===== config.mk =====
export PLATFORM = asap7
export DESIGN_NAME = halt_dump_tx
export DESIGN_NICKNAME = d
export VERILOG_FILES = /design/src/rtl/halt_dump_tx.sv
export SDC_FILE = /design/constraint.sdc
export NUM_CORES = 1
export LEC_CHECK = 0
export ABC_AREA = 1
export BUFFER_PORTS_ARGS = -buffer_cell BUFx2_ASAP7_75t_R
export CAP_MARGIN = 15
export CORE_MARGIN = 0.75
export CORE_UTILIZATION = 54
export CORNER = BC
export CTS_BUF_LIST = BUFx4_ASAP7_75t_R BUFx8_ASAP7_75t_R
export CTS_CLUSTER_DIAMETER = 20
export DETAILED_ROUTE_END_ITERATION = 8
export PLACE_DENSITY = 0.79
export SYNTH_ARGS = -nofsm -noshare
export SYNTH_HDL_FRONTEND = slang
export SYNTH_SLANG_ARGS = --single-unit

===== constraint.sdc =====
# times in ps, capacitances in fF
create_clock -name clk -period 310 [get_ports clk]
set_clock_uncertainty 15 [all_clocks]
set_input_delay 46.5 -clock clk [delete_from_list [all_inputs] [get_ports clk]]
set_output_delay 46.5 -clock clk [all_outputs]
set_load 2 [all_outputs]

===== src/rtl/halt_dump_tx.sv =====
// halt_dump_tx
// -----------------------------------------------------------------------------
// Post-halt state transmitter. When the CPU halted flag rises, this block
// snapshots the eight CPU registers. It then reads a window of RAM and streams
// a framed byte sequence over a valid/ready interface:
//   HEADER, A, B, C, D, E, F, G, T, RAM[base .. base+len-1], CHK
// CHK is the mod-256 sum of every byte between the header and CHK.
//
// Parameters:
//   DUMP_BASE  first RAM address dumped (the address wraps modulo 256)
//   DUMP_LEN   number of RAM bytes dumped, 1..256
//   HEADER     frame start byte
//
// Ports:
//   clk, reset          clock (rising edge), asynchronous active-high reset
//   halted              CPU halted flag (level)
//   rega .. regt        CPU register values
//   mem_addr, mem_rd    RAM read address and read strobe
//   mem_data            RAM read data, valid the cycle after mem_rd
//   out_data, out_valid stream byte and its valid flag (registered)
//   out_ready           sink accepts the byte
//   busy, done          frame in progress / frame complete
// -----------------------------------------------------------------------------
module halt_dump_tx #(
  parameter logic [7:0]  DUMP_BASE = 8'h00,
  parameter int unsigned DUMP_LEN  = 16,
  parameter logic [7:0]  HEADER    = 8'hA5
) (
  input  logic       clk,
  input  logic       reset,
  input  logic       halted,
  input  logic [7:0] rega,
  input  logic [7:0] regb,
  input  logic [7:0] regc,
  input  logic [7:0] regd,
  input  logic [7:0] rege,
  input  logic [7:0] regf,
  input  logic [7:0] regg,
  input  logic [7:0] regt,
  output logic [7:0] mem_addr,
  output logic       mem_rd,
  input  logic [7:0] mem_data,
  output logic [7:0] out_data,
  output logic       out_valid,
  input  logic       out_ready,
  output logic       busy,
  output logic       done
);

  typedef enum logic [2:0] {
    S_IDLE, S_HDR, S_REGS, S_MEM_REQ, S_MEM_WAIT, S_MEM_SEND, S_CSUM, S_DONE
  } state_t;

  // Nine bits so that a 256-byte window compares correctly against the count.
  localparam logic [8:0] LEN9 = 9'(DUMP_LEN);

  state_t          state_q, state_d;
  logic            halted_q;
  logic [7:0][7:0] regs_in;
  logic [7:0][7:0] snap_q, snap_d;
  logic [2:0]      idx_q, idx_d;
  logic [8:0]      cnt_q, cnt_d;
  logic [7:0]      addr_q, addr_d;
  logic [7:0]      data_q, data_d;
  logic [7:0]      sum_q, sum_d;
  logic            valid_q, valid_d;
  logic            trigger;
  logic            accept;
  logic [7:0]      next_addr;

  assign regs_in   = {regt, regg, regf, rege, regd, regc, regb, rega};
  assign trigger   = halted && !halted_q && (state_q == S_IDLE);
  assign accept    = valid_q && out_ready;
  // cnt_q counts RAM bytes already requested, so it is also the next offset.
  assign next_addr = DUMP_BASE + cnt_q[7:0];

  // State register.
  always_ff @(posedge clk or posedge reset) begin
    if (reset) begin
      state_q <= S_IDLE;
    end else begin
      state_q <= state_d;
    end
  end

  // Next-state logic. Once a frame starts it runs to completion; halted is
  // only consulted again in DONE.
  always_comb begin
    state_d = state_q;
    case (state_q)
      S_IDLE:     if (trigger) state_d = S_HDR;
      S_HDR:      if (accept) state_d = S_REGS;
      S_REGS:     if (accept && idx_q == 3'd7) state_d = S_MEM_REQ;
      S_MEM_REQ:  state_d = S_MEM_WAIT;
      S_MEM_WAIT: state_d = S_MEM_SEND;
      S_MEM_SEND: if (accept) state_d = (cnt_q == LEN9) ? S_CSUM : S_MEM_REQ;
      S_CSUM:     if (accept) state_d = S_DONE;
      S_DONE:     if (!halted) state_d = S_IDLE;
      default:    state_d = S_IDLE;
    endcase
  end

  // Datapath next values. Each byte is loaded into the output register on the
  // same edge that makes it valid, and it is added to the running checksum then.
  // Consecutive bytes (header, registers, checksum) keep valid high across the
  // accept edge, so no idle cycle appears between them.
  always_comb begin
    snap_d  = snap_q;
    idx_d   = idx_q;
    cnt_d   = cnt_q;
    addr_d  = addr_q;
    data_d  = data_q;
    sum_d   = sum_q;
    valid_d = valid_q;
    case (state_q)
      S_IDLE: begin
        if (trigger) begin
          snap_d  = regs_in;
          idx_d   = 3'd0;
          cnt_d   = 9'd0;
          sum_d   = 8'h00;
          data_d  = HEADER;
          valid_d = 1'b1;
        end
      end
      S_HDR: begin
        if (accept) begin
          data_d = snap_q[0];
          sum_d  = sum_q + snap_q[0];
        end
      end
      S_REGS: begin
        if (accept) begin
          if (idx_q == 3'd7) begin
            valid_d = 1'b0;
            addr_d  = next_addr;
            cnt_d   = cnt_q + 9'd1;
          end else begin
            idx_d  = idx_q + 3'd1;
            data_d = snap_q[idx_q + 3'd1];
            sum_d  = sum_q + snap_q[idx_q + 3'd1];
          end
        end
      end
      S_MEM_WAIT: begin
        data_d  = mem_data;
        sum_d   = sum_q + mem_data;
        valid_d = 1'b1;
      end
      S_MEM_SEND: begin
        if (accept) begin
          if (cnt_q == LEN9) begin
            data_d = sum_q;
          end else begin
            valid_d = 1'b0;
            addr_d  = next_addr;
            cnt_d   = cnt_q + 9'd1;
          end
        end
      end
      S_CSUM: begin
        if (accept) valid_d = 1'b0;
      end
      default: ;
    endcase
  end

  // Datapath registers. An asynchronous reset abandons any frame in flight.
  always_ff @(posedge clk or posedge reset) begin
    if (reset) begin
      halted_q <= 1'b0;
      snap_q   <= '0;
      idx_q    <= 3'd0;
      cnt_q    <= 9'd0;
      addr_q   <= DUMP_BASE;
      data_q   <= 8'h00;
      sum_q    <= 8'h00;
      valid_q  <= 1'b0;
    end else begin
      halted_q <= halted;
      snap_q   <= snap_d;
      idx_q    <= idx_d;
      cnt_q    <= cnt_d;
      addr_q   <= addr_d;
      data_q   <= data_d;
      sum_q    <= sum_d;
      valid_q  <= valid_d;
    end
  end

  // Outputs decoded from the state register.
  always_comb begin
    mem_rd    = (state_q == S_MEM_REQ);
    busy      = (state_q != S_IDLE) && (state_q != S_DONE);
    done      = (state_q == S_DONE);
    mem_addr  = addr_q;
    out_data  = data_q;
    out_valid = valid_q;
  end

endmodule


* Word-level counts from Yosys, hierarchy flattened *
Index checks and enable logic that the tools add are counted.

storage, ports and cells
  register bits = 105
  output and inout port bits = 20
  word-level logic and storage cells = 109

cells by class
  $add $sub $neg = 5
  magnitude comparators = 1
  equality and inequality tests = 21
  muxes and demuxes = 44
  reduce and logical (&&, ||, !) cells = 22

operators by type and width
  cell                                                                    number
  8-bit two-way mux                                                       15
  9-bit two-way mux                                                       5
  8-bit one-hot mux with 5 select lines                                   1
  8-bit one-hot mux with 4 select lines                                   1
  3-bit two-way mux                                                       10
  9-bit one-hot mux with 3 select lines                                   1
  8-bit adder                                                             3
  8-bit binary-select mux with 3-bit select                               1
  3-bit one-hot mux with 8 select lines                                   1
  2-bit inequality test (second input constant)                           11
  8-bit one-hot mux with 2 select lines                                   1
  3-bit equality test (second input constant)                             5
  7-bit AND reduction                                                     2
  6-bit AND reduction                                                     2
  5-bit AND reduction                                                     2
  5-bit nonzero test                                                      2
  9-bit by 1-bit adder with 9-bit output (second input constant)          1
  9-bit by 5-bit equality test with 1-bit output (second input constant)  1
  3-bit by 2-bit equality test with 1-bit output (second input constant)  2
  1-bit two-way mux                                                       6
  3-bit one-hot mux with 2 select lines                                   1
  3-bit nonzero test                                                      2
  1-bit logical AND                                                       5
  1-bit one-hot mux with 5 select lines                                   1
  other kinds (10)                                                        11

* Logic depth before layout (Yosys ltp) *
Gate-level depths: netlist of the first run.

  depth after elaboration = 7
  gate-level depth with buffers = 17
  mapped depth without buffers = 15

* Least setup slack after synthesis of the first run *
OpenSTA, ideal clock, no wires.

  path kind = register to register
  from = reg idx_q[0]
  to = reg sum_q[6]
  setup time = 15.0 ps
  arrival = 277.0 ps
  data required time = 280.0 ps
  slack = 3.0 ps
  stages on the path, launching flop included = 18
  path buffers = 2
  period minus slack after synthesis = 307.0 ps
  path through = DFFASRHQNx1 > BUFx6f > INVx1 > BUFx3 > NAND2x1 > NAND2x1 > AOI21x1 > AOI21x1 > AOI21x1 > AND2x2 > INVx1 > FAx1 > INVx1 > NAND3x1 > AOI21x1 > AOI21x1 > AND2x2 > OAI21x1

between the ends
  longest elaborated chain between the ends = 7
  elaborated cells between the ends (all ways) = 10
  classes of those cells = 2 x add/sub; 2 x eq/ne; 5 x mux; 1 x reduce/logical

RTL lines
  item                                       RTL line  RTL
  start: declaration                         61        logic [2:0] idx_q, idx_d;
  start signal: assignment                   182       idx_q <= idx_d;
  3-bit by 1-bit adder with 3-bit output     141       sum_d = sum_q + snap_q[idx_q + 3'd1];
  8-bit binary-select mux with 3-bit select  141
  8-bit two-way mux (implied by the code)    141
  8-bit adder                                141
  8-bit two-way mux                          134       if (idx_q == 3'd7) begin
  8-bit two-way mux                          133       if (accept) begin
  8-bit one-hot mux with 4 select lines      115       case (state_q)
  end signal: assignment                     186       sum_q <= sum_d;
  end: declaration                           65        logic [7:0] sum_q, sum_d;

Several ways; a longest one is shown, not always the timed one. The select of a mux whose other input is x is not followed.
A chain may end at the register's enable or synchronous reset.

* Final worst setup path of the first run *
  from = reg idx_q[0]
  to = reg sum_q[7]

Same word-level chain as after synthesis.

==> summary.md, run 1 <==
| Metric | Value |
|---|---|
| Outcome | complete, no violations |
| Die Span X | around 15 µm |
| WL/cell | between 1.5 and 2 µm |
| Die outline area | between 200 and 250 µm² |
| Req. time, crit path | approximately 330 ps |
| PD cells | 28100 nW/µm² |
| Compound-gate portion of the synthesized area | roughly 22% |
| Netlist cell types | 41 |
| Xor/xnor cell area share of the yosys netlist | under 10% |
| CTS root buffer | BUFx4 |
| CP max stage delay | 45 ps |
| Netlist Area Pre-Place | between 90 and 100 µm² |
| Final setup vio count | 0 |
| Setup WS post-layout | ~7.4 ps |
| Grt total ovfl | 0 |
| CP bufs+invs | 4 |
| Most used DFF post-synth | DFFASRHQNx1 |
| Wire length on M3 | a little over 900 µm |
| Top routing layer in use | M5 |
| Nets | roughly 1000 |
| Initial DRC count | between 100 and 150 |
| Setup CP Type | flop to flop |
| Vias in the first global route | about 6500 |
| Cell count after synthesis | between 600 and 700 |
| H-Tree Depth | 3 |
| Gr usage total | between 10% and 20% |
| Fmax | ~3300 MHz |
| Synthesized flop and latch total | roughly 110 |
| Sink Count | between 100 and 150 |
| Seq/Total Area, Yosys | 43.0% |
| Synthesis Warnings | 1 |
| Top Ports | 96 |
| Most common cell in the synthesized netlist | DFFASRHQNx1 |
| ANT nets after route | 0 |
| CP top delay family | simple AND/OR/NAND/NOR gates |
| Setup crit start kind | flop |
| Worst-path cell chain | BUFx6f > BUFx4f > NAND2x2 > BUFx6f > NOR2x1 > NOR2x1 > NAND2x1 > AOI21x1 > NAND3x1 > XOR2x2 > NAND2x1 > OAI21x1 > INVx1 > AOI21x1 > OAI21x1 > NAND2x1 |
| Wire length of the first global-routing pass | 3.11 mm |
| Max_cap viols | 0 |
| Max VDD drop | 8.72 mV |
| Adder-Cell Fraction of Synth Area | less than 1% |
| Vias | around 7000 |
| Unrepaired setup endpoints after global routing | true |
| Final wirelength | 1.93 mm |
| Ratio of cells with drive above 1 in the final layout | around 29% |
| Syn Area/Cell | ~0.14 µm² |
| Initial core utilization | ~55% |
| CTS buffer count | 9 |
| PortBufs | 95 |
| Final Cycle Share | just under 100% |
| Wire length on M4 | around 220 µm |
| Fin Hold WS | around 1.7 ps |
| M2 wire length | slightly above 700 µm |
| CP Data Arrival Time | 325 ps |
| Asr flop ratio synth | between 90% and 100% |
| Most used cell, CP | NAND2x1 |
| Max_slew headroom | about 54% |
| Simple-gate share of the synthesized area | about 26% |
| HP Class | primary input to flop |
| Core Rows | 48 |
| CP endpoint kind | flop |
| DRC | 0 |
| Placeable Area | about 170 µm² |
| Area Overhead vs Synth | 23.6% |
| Fin area | between 100 and 150 µm² |
| Post-synth top cells | 105 x DFFASRHQNx1, 94 x NOR2x1, 90 x AO21x1, 88 x INVx1, 58 x NAND2x1 |
| Hold Fails Final Rpt | 0 |
| Clock transition at path regs | approximately 23 ps |
| TritonCTS clock tree | built |
| Post-route minimum period | 303 ps |
| Top cells by area, synth | DFFASRHQNx1 43%, NOR2x1 8.9%, AO21x1 8.5% |
| Static leakage | 0.0575 µW |
| Worst slack, placed | ~3.4 ps |
| Dpl cell area | about 110 µm² |
| DP HPWL | about 1.5 mm |
| Yosys top cell by area | DFFASRHQNx1 |
| Die Ht | approximately 15 µm |
| Max Buffers Root-to-Sink | 2 |
| TritonRoute pass-1 iters | 4 |
| Pins over their slew limit | 0 |
| Critical path peak fanout | 9 |
| Clock Latency Late Sink | between 50 and 60 ps |
| Combinational family with the most area after synthesis | simple AND/OR/NAND/NOR gates |
| Routed vias/inst | 6.60 |
| Slowest cell on the critical path | DFFASRHQNx1 |
| Slew @ Worst Pin | roughly 150 ps |
| Largest net degree at the start of global routing | 59 |
| Share of the synthesized area in the top cell type | a little over two fifths |
| Routability cong. | roughly 0.60 |
| Setup TNS | 0 ps |
| Antenna cells | 0 |
==> cell families (layout without fill, tap and decap cells) <==
kind of cell	after synthesis	after routing
flip-flops	105	105
AO/OA/AOI/OAI	187	187
adder cells (fa/ha/maj)	2	2
other	1	105
AND/OR/NAND/NOR	252	252
XOR/XNOR	10	10
buffers and inverters	125	304
==> cells in the final DEF (no fill, tap or decap), drive strengths merged, types with 2 or more instances in the layout <==
cell type    n
AND2        26
AND3        47
AND4         3
AND5         2
AO21        90
AO32         7
AOI21       33
AOI211       2
AOI22       14
AOI221       2
BUF        203
DFFASRHQN  105
INV        100
NAND2       61
NAND3       10
NOR2        97
NOR3         4
OA21         8
OA211        2
OAI21       23
OAI22        3
OR4          2
TIEHI      105
XOR2         9
==> per-layer routing <==
layer,up-vias,global-route usage (%)
M1,2678,-
M2,3760,27.7
M3,492,22.2
M4,69,2.67
M5,0,3.45
M6,0,0
M7,-,0
==> area by class of cell <==
type,instances,area [µm²]
Clock buffer,10,1.09
Clock inverter,6,0.700
Fill cell,900,55.0
Inverter,95,4.32
Multi-Input combinational cell,451,45.9
Sequential cell,105,39.8
Tap cell,96,2.80
Tie cell,105,4.59
Timing Repair Buffer,193,15.1
==> worst reg2reg max path, stage delays in order, from the launching register on <==
cell	delay, ps
DFFASRHQNx1	45
BUFx6f	17
BUFx4f	20
NAND2x2	18
BUFx6f	21
NOR2x1	11
NOR2x1	9
NAND2x1	10
AOI21x1	11
NAND3x1	21
XOR2x2	32
NAND2x1	11
OAI21x1	14
INVx1	10
AOI21x1	10
OAI21x1	8
NAND2x1	8
==> where the power goes <==
group	switching, µW	internal, µW	leakage [µW]	total, µW
Combinational	1130	862	0.0445	2000
Sequential	171	776	0.0118	947
Clock	177	96.2	0.00119	273
Total	1480	1730	0.0575	3220
==> flip-flops by register name, indices dropped and copies added (netlist names) <==
register / flops
out_valid: 1
out_data: 8
state_q: 3
cnt_q: 9
snap_q: 64
halted_q: 1
sum_q: 8
mem_addr: 8
idx_q: 3
==> path summary, 6_finish.rpt <==
| path | slack (ps) | to | cells past startpoint | from |
|---|---|---|---|---|
| worst max-delay path | 7 | sum_q[7]$_DFFE_PP0P_ | 16 | idx_q[0]$_DFFE_PP0P_ |
| worst min-delay path | 2 | snap_q[39]$_DFFE_PP0P_ | 3 | rege[7] |
| worst max register to register | 7 | sum_q[7]$_DFFE_PP0P_ | 16 | idx_q[0]$_DFFE_PP0P_ |
| worst min register to register | 25 | out_data[5]$_DFFE_PP0P_ | 1 | out_data[5]$_DFFE_PP0P_ |
| max in group asynchronous | 205 | snap_q[20]$_DFFE_PP0P_ | 3 | reset |
| min in group asynchronous | 2 | snap_q[11]$_DFFE_PP0P_ | 2 | reset |
==> stage by stage <==
step                cells  utilization [%]  power (µW)
floorplan             786                -        2600
global placement      979             63.3        2860
detailed placement    979             63.3        2870
CTS                  1048             66.7        3160
global route         1061             67.5        3330
finish               1061             67.5        3220
==> timing repair <==
| item | CTS | global route |
|---|---|---|
| hold buffers | 52 | 3 |
| pin swaps | 0 | 4 |
| setup endpoints to repair | 1 | 4 |
| gates resized for setup | 1 | 7 |
| hold endpoints to repair | 51 | 3 |
| setup buffers | 1 | 10 |
No activity file was read; power rests on OpenSTA's default activity.
==> run 2, diff against run 1 <==
--- a/config.mk
+++ b/config.mk
@@ -14,7 +14,7 @@
 export CTS_BUF_LIST = BUFx4_ASAP7_75t_R BUFx8_ASAP7_75t_R
 export CTS_CLUSTER_DIAMETER = 20
 export DETAILED_ROUTE_END_ITERATION = 8
-export PLACE_DENSITY = 0.79
+export PLACE_DENSITY = 0.8
 export SYNTH_ARGS = -nofsm -noshare
 export SYNTH_HDL_FRONTEND = slang
 export SYNTH_SLANG_ARGS = --single-unit
==> run 2 against run 1 <==
  * Critical path depth fell by 2
  * Setup slack improved by 1.9 ps
  * Global-route usage about the same
  * Critical endpoint is now sum_q[6]$_DFFE_PP0P_
  * Fmax up 0.64%
  * Largest cell class unchanged
  * Sequential cell count is the same
  * Critical path type unchanged
  * Die area unchanged
  * Sequential share of layout area fell by 0.093 points
  * Sequential power hardly changed
==> summary.md, run 2 (same netlist as run 1, synthesis figures left out) <==
| Metric | Value |
|---|---|
| CP endpoint kind | flop |
| HP Class | primary input to flop |
| DP HPWL | 1.47 mm (-0.92%) |
| Grt total ovfl | 0 (unchanged) |
| Largest register FFs | 64 (unchanged) |
| Slowest cell on the critical path | DFFASRHQNx1 |
| R2r startpoint | idx_q[0]$_DFFE_PP0P_ |
| Clock Latency Late Sink | 51 ps (about the same) |
| Outcome | complete, no violations |
| TritonRoute pass-1 iters | 4 (unchanged) |
| Final setup vio count | 0 (unchanged) |
| CP Data Arrival Time | 322 ps (-3 ps) |
| PD cells | 28000 nW/µm² (-0.39%) |
| DRC | 0 (unchanged) |
| Worst slack, placed | 11.6 ps (+8.23 ps) |
| Largest net degree at the start of global routing | 41 (-31%) |
| Die Ht | 14.6 µm (unchanged) |
| Biggest register | snap_q |
| Critical path peak fanout | 6 (-3) |
| Max Buffers Root-to-Sink | 2 (unchanged) |
| Layout Cells excl Fill | 1067 (+0.57%) |
| PortBufs | 95 (unchanged) |
| Unrepaired setup endpoints after global routing | true |
| Setup WS post-layout | 9.32 ps (+1.94 ps) |
| Pins over their slew limit | 0 (unchanged) |
| Vias | 7030 (+0.44%) |
| Initial core utilization | 54.6% (unchanged) |
| Die outline area | 213 µm² (unchanged) |
| Clock transition at path regs | 22 ps (about the same) |
| Hold Crit Start | regt[7] |
| Static leakage | 0.0579 µW (+0.63%) |
| Routed vias/inst | 6.59 (-0.12%) |
| Top flop regs | snap_q x64, cnt_q x9 |
| CP max stage delay | 62 ps (+16 ps) |
| Fin Hold WS | 3.01 ps (+1.35 ps) |
| Antenna cells | 0 (unchanged) |
| Sink Count | 105 (unchanged) |
| Req. time, crit path | 332 ps (about the same) |
| CTS buffer count | 9 (unchanged) |
| Final Cycle Share | 97.0% (-0.63 points) |
| Top Ports | 96 (unchanged) |
| CP startpoint | idx_q[0]$_DFFE_PP0P_ |
| Final wirelength | 1.94 mm (+0.16%) |
| Most used cell, CP | AOI21x1 |
| Max VDD drop | 7.11 mV (-18%) |
| Vias in the first global route | 6351 (-2.5%) |
| Die Span X | 14.6 µm (unchanged) |
| Final-layout fill cell count | 916 (+1.8%) |
| Nets | 1044 (+0.68%) |
| Gr usage total | 11.3% (-0.030 points) |
| TritonCTS clock tree | built |
| Slew @ Worst Pin | 132 ps (-15.1 ps) |
| Setup CP Type | flop to flop |
| H-Tree Depth | 3 (unchanged) |
| Commonest non-fill, non-tap cell in the layout | BUFx2 |
| Max_slew headroom | 58.8% (+4.7 points) |
| Setup crit start kind | flop |
| WL/cell | 1.82 µm (-0.41%) |
| Placed Cells | 980 (+0.10%) |
| Post-route minimum period | 301 ps (-1.94 ps) |
| Fmax | 3330 MHz (+0.64%) |
| Placeable Area | 169 µm² (unchanged) |
| Hold Fails Final Rpt | 0 (unchanged) |
| Area Overhead vs Synth | 23.9% |
| Final core utilization | 67.7% (+0.18 points) |
| Worst-path cell chain | BUFx6f > OAI21x1 > AOI21x1 > INVx3 > AOI21x1 > NOR2x1 > AOI21x1 > FAx1 > INVx1 > NAND3x1 > AOI21x1 > AOI21x1 > OAI21x1 > OAI21x1 |
| Wire length of the first global-routing pass | 3.08 mm (-0.87%) |
| Routability cong. | 0.599 (-0.58%) |
| Most frequent cells in the layout | 161 x BUFx2, 105 x DFFASRHQNx1, 105 x TIEHIx1 |
| Ratio of cells with drive above 1 in the final layout | 29.1% (+0.34 points) |
| ANT nets after route | 0 (unchanged) |
| Initial DRC count | 138 (+5.3%) |
| Core Rows | 48 (unchanged) |
| CTS root buffer | BUFx4 |
| Max_cap viols | 0 (unchanged) |
-- run 2: routing by layer --
metal / routed length [µm] / GRT usage, % / up-vias
M1: - / - / 2690
M2: 695 / 27.2 / 3792
M3: 961 / 22.7 / 474
M4: 209 / 2.48 / 74
M5: 70 / 3.39 / 0
M6: 0 / 0 / 0
M7: 0 / 0 / -
-- run 2: where the power goes --
part           internal [µW]  total [µW]  switching (µW)
Combinational            852        1980            1130
Sequential               776         948             173
Clock                    114         285             171
-- run 2: final timing paths --
| check | slack, ps | endpoint | depth (start not counted) |
|---|---|---|---|
| setup / recovery | 9 | sum_q[6]$_DFFE_PP0P_ | 14 |
| hold / removal | 3 | snap_q[63]$_DFFE_PP0P_ | 3 |
| setup reg to reg | 9 | sum_q[6]$_DFFE_PP0P_ | 14 |
| hold reg to reg | 24 | out_data[5]$_DFFE_PP0P_ | 1 |
| max in group asynchronous | 195 | snap_q[8]$_DFFE_PP0P_ | 3 |
| min in group asynchronous | 7 | snap_q[22]$_DFFE_PP0P_ | 2 |
-- run 2: final cells by class --
type,count,area [µm²],share of cell area (%)
tie,105,4.59,4.00
sequential,105,39.8,34.7
timing repair buffer,200,15.7,13.7
tap,96,2.80,2.44
clock buffer,12,1.37,1.20
inverter,95,4.33,3.78
multi-input combinational,451,45.8,40.0
clock inverter,3,0.292,0.254
-- run 2: worst max-delay path, delay by kind of cell (launching register included) --
family | cells | cell delay, ps
buffers and inverters | 3 | 48
and+or+nand+nor | 2 | 30
AOI/OAI and AO/OA | 8 | 110
adders and majority gates | 1 | 19
DFF | 1 | 62
-- run 2: timing repair --
action / 4_1_cts / 5_1_grt
setup endpoints to repair: 0 / 6
setup buffers: 0 / 6
endpoints found under the hold margin: 54 / 11
hold buffers: 55 / 11
resized for setup: 0 / 7
-- run 2: metrics by stage --
stage               instance area, µm²  TNS, ps  total power (µW)
floorplan                         97.1        0              2600
global placement                   107        0              2870
detailed placement                 107        0              2880
CTS                                113        0              3180
global route                       115    -4.19              3320
finish                             115        0              3210
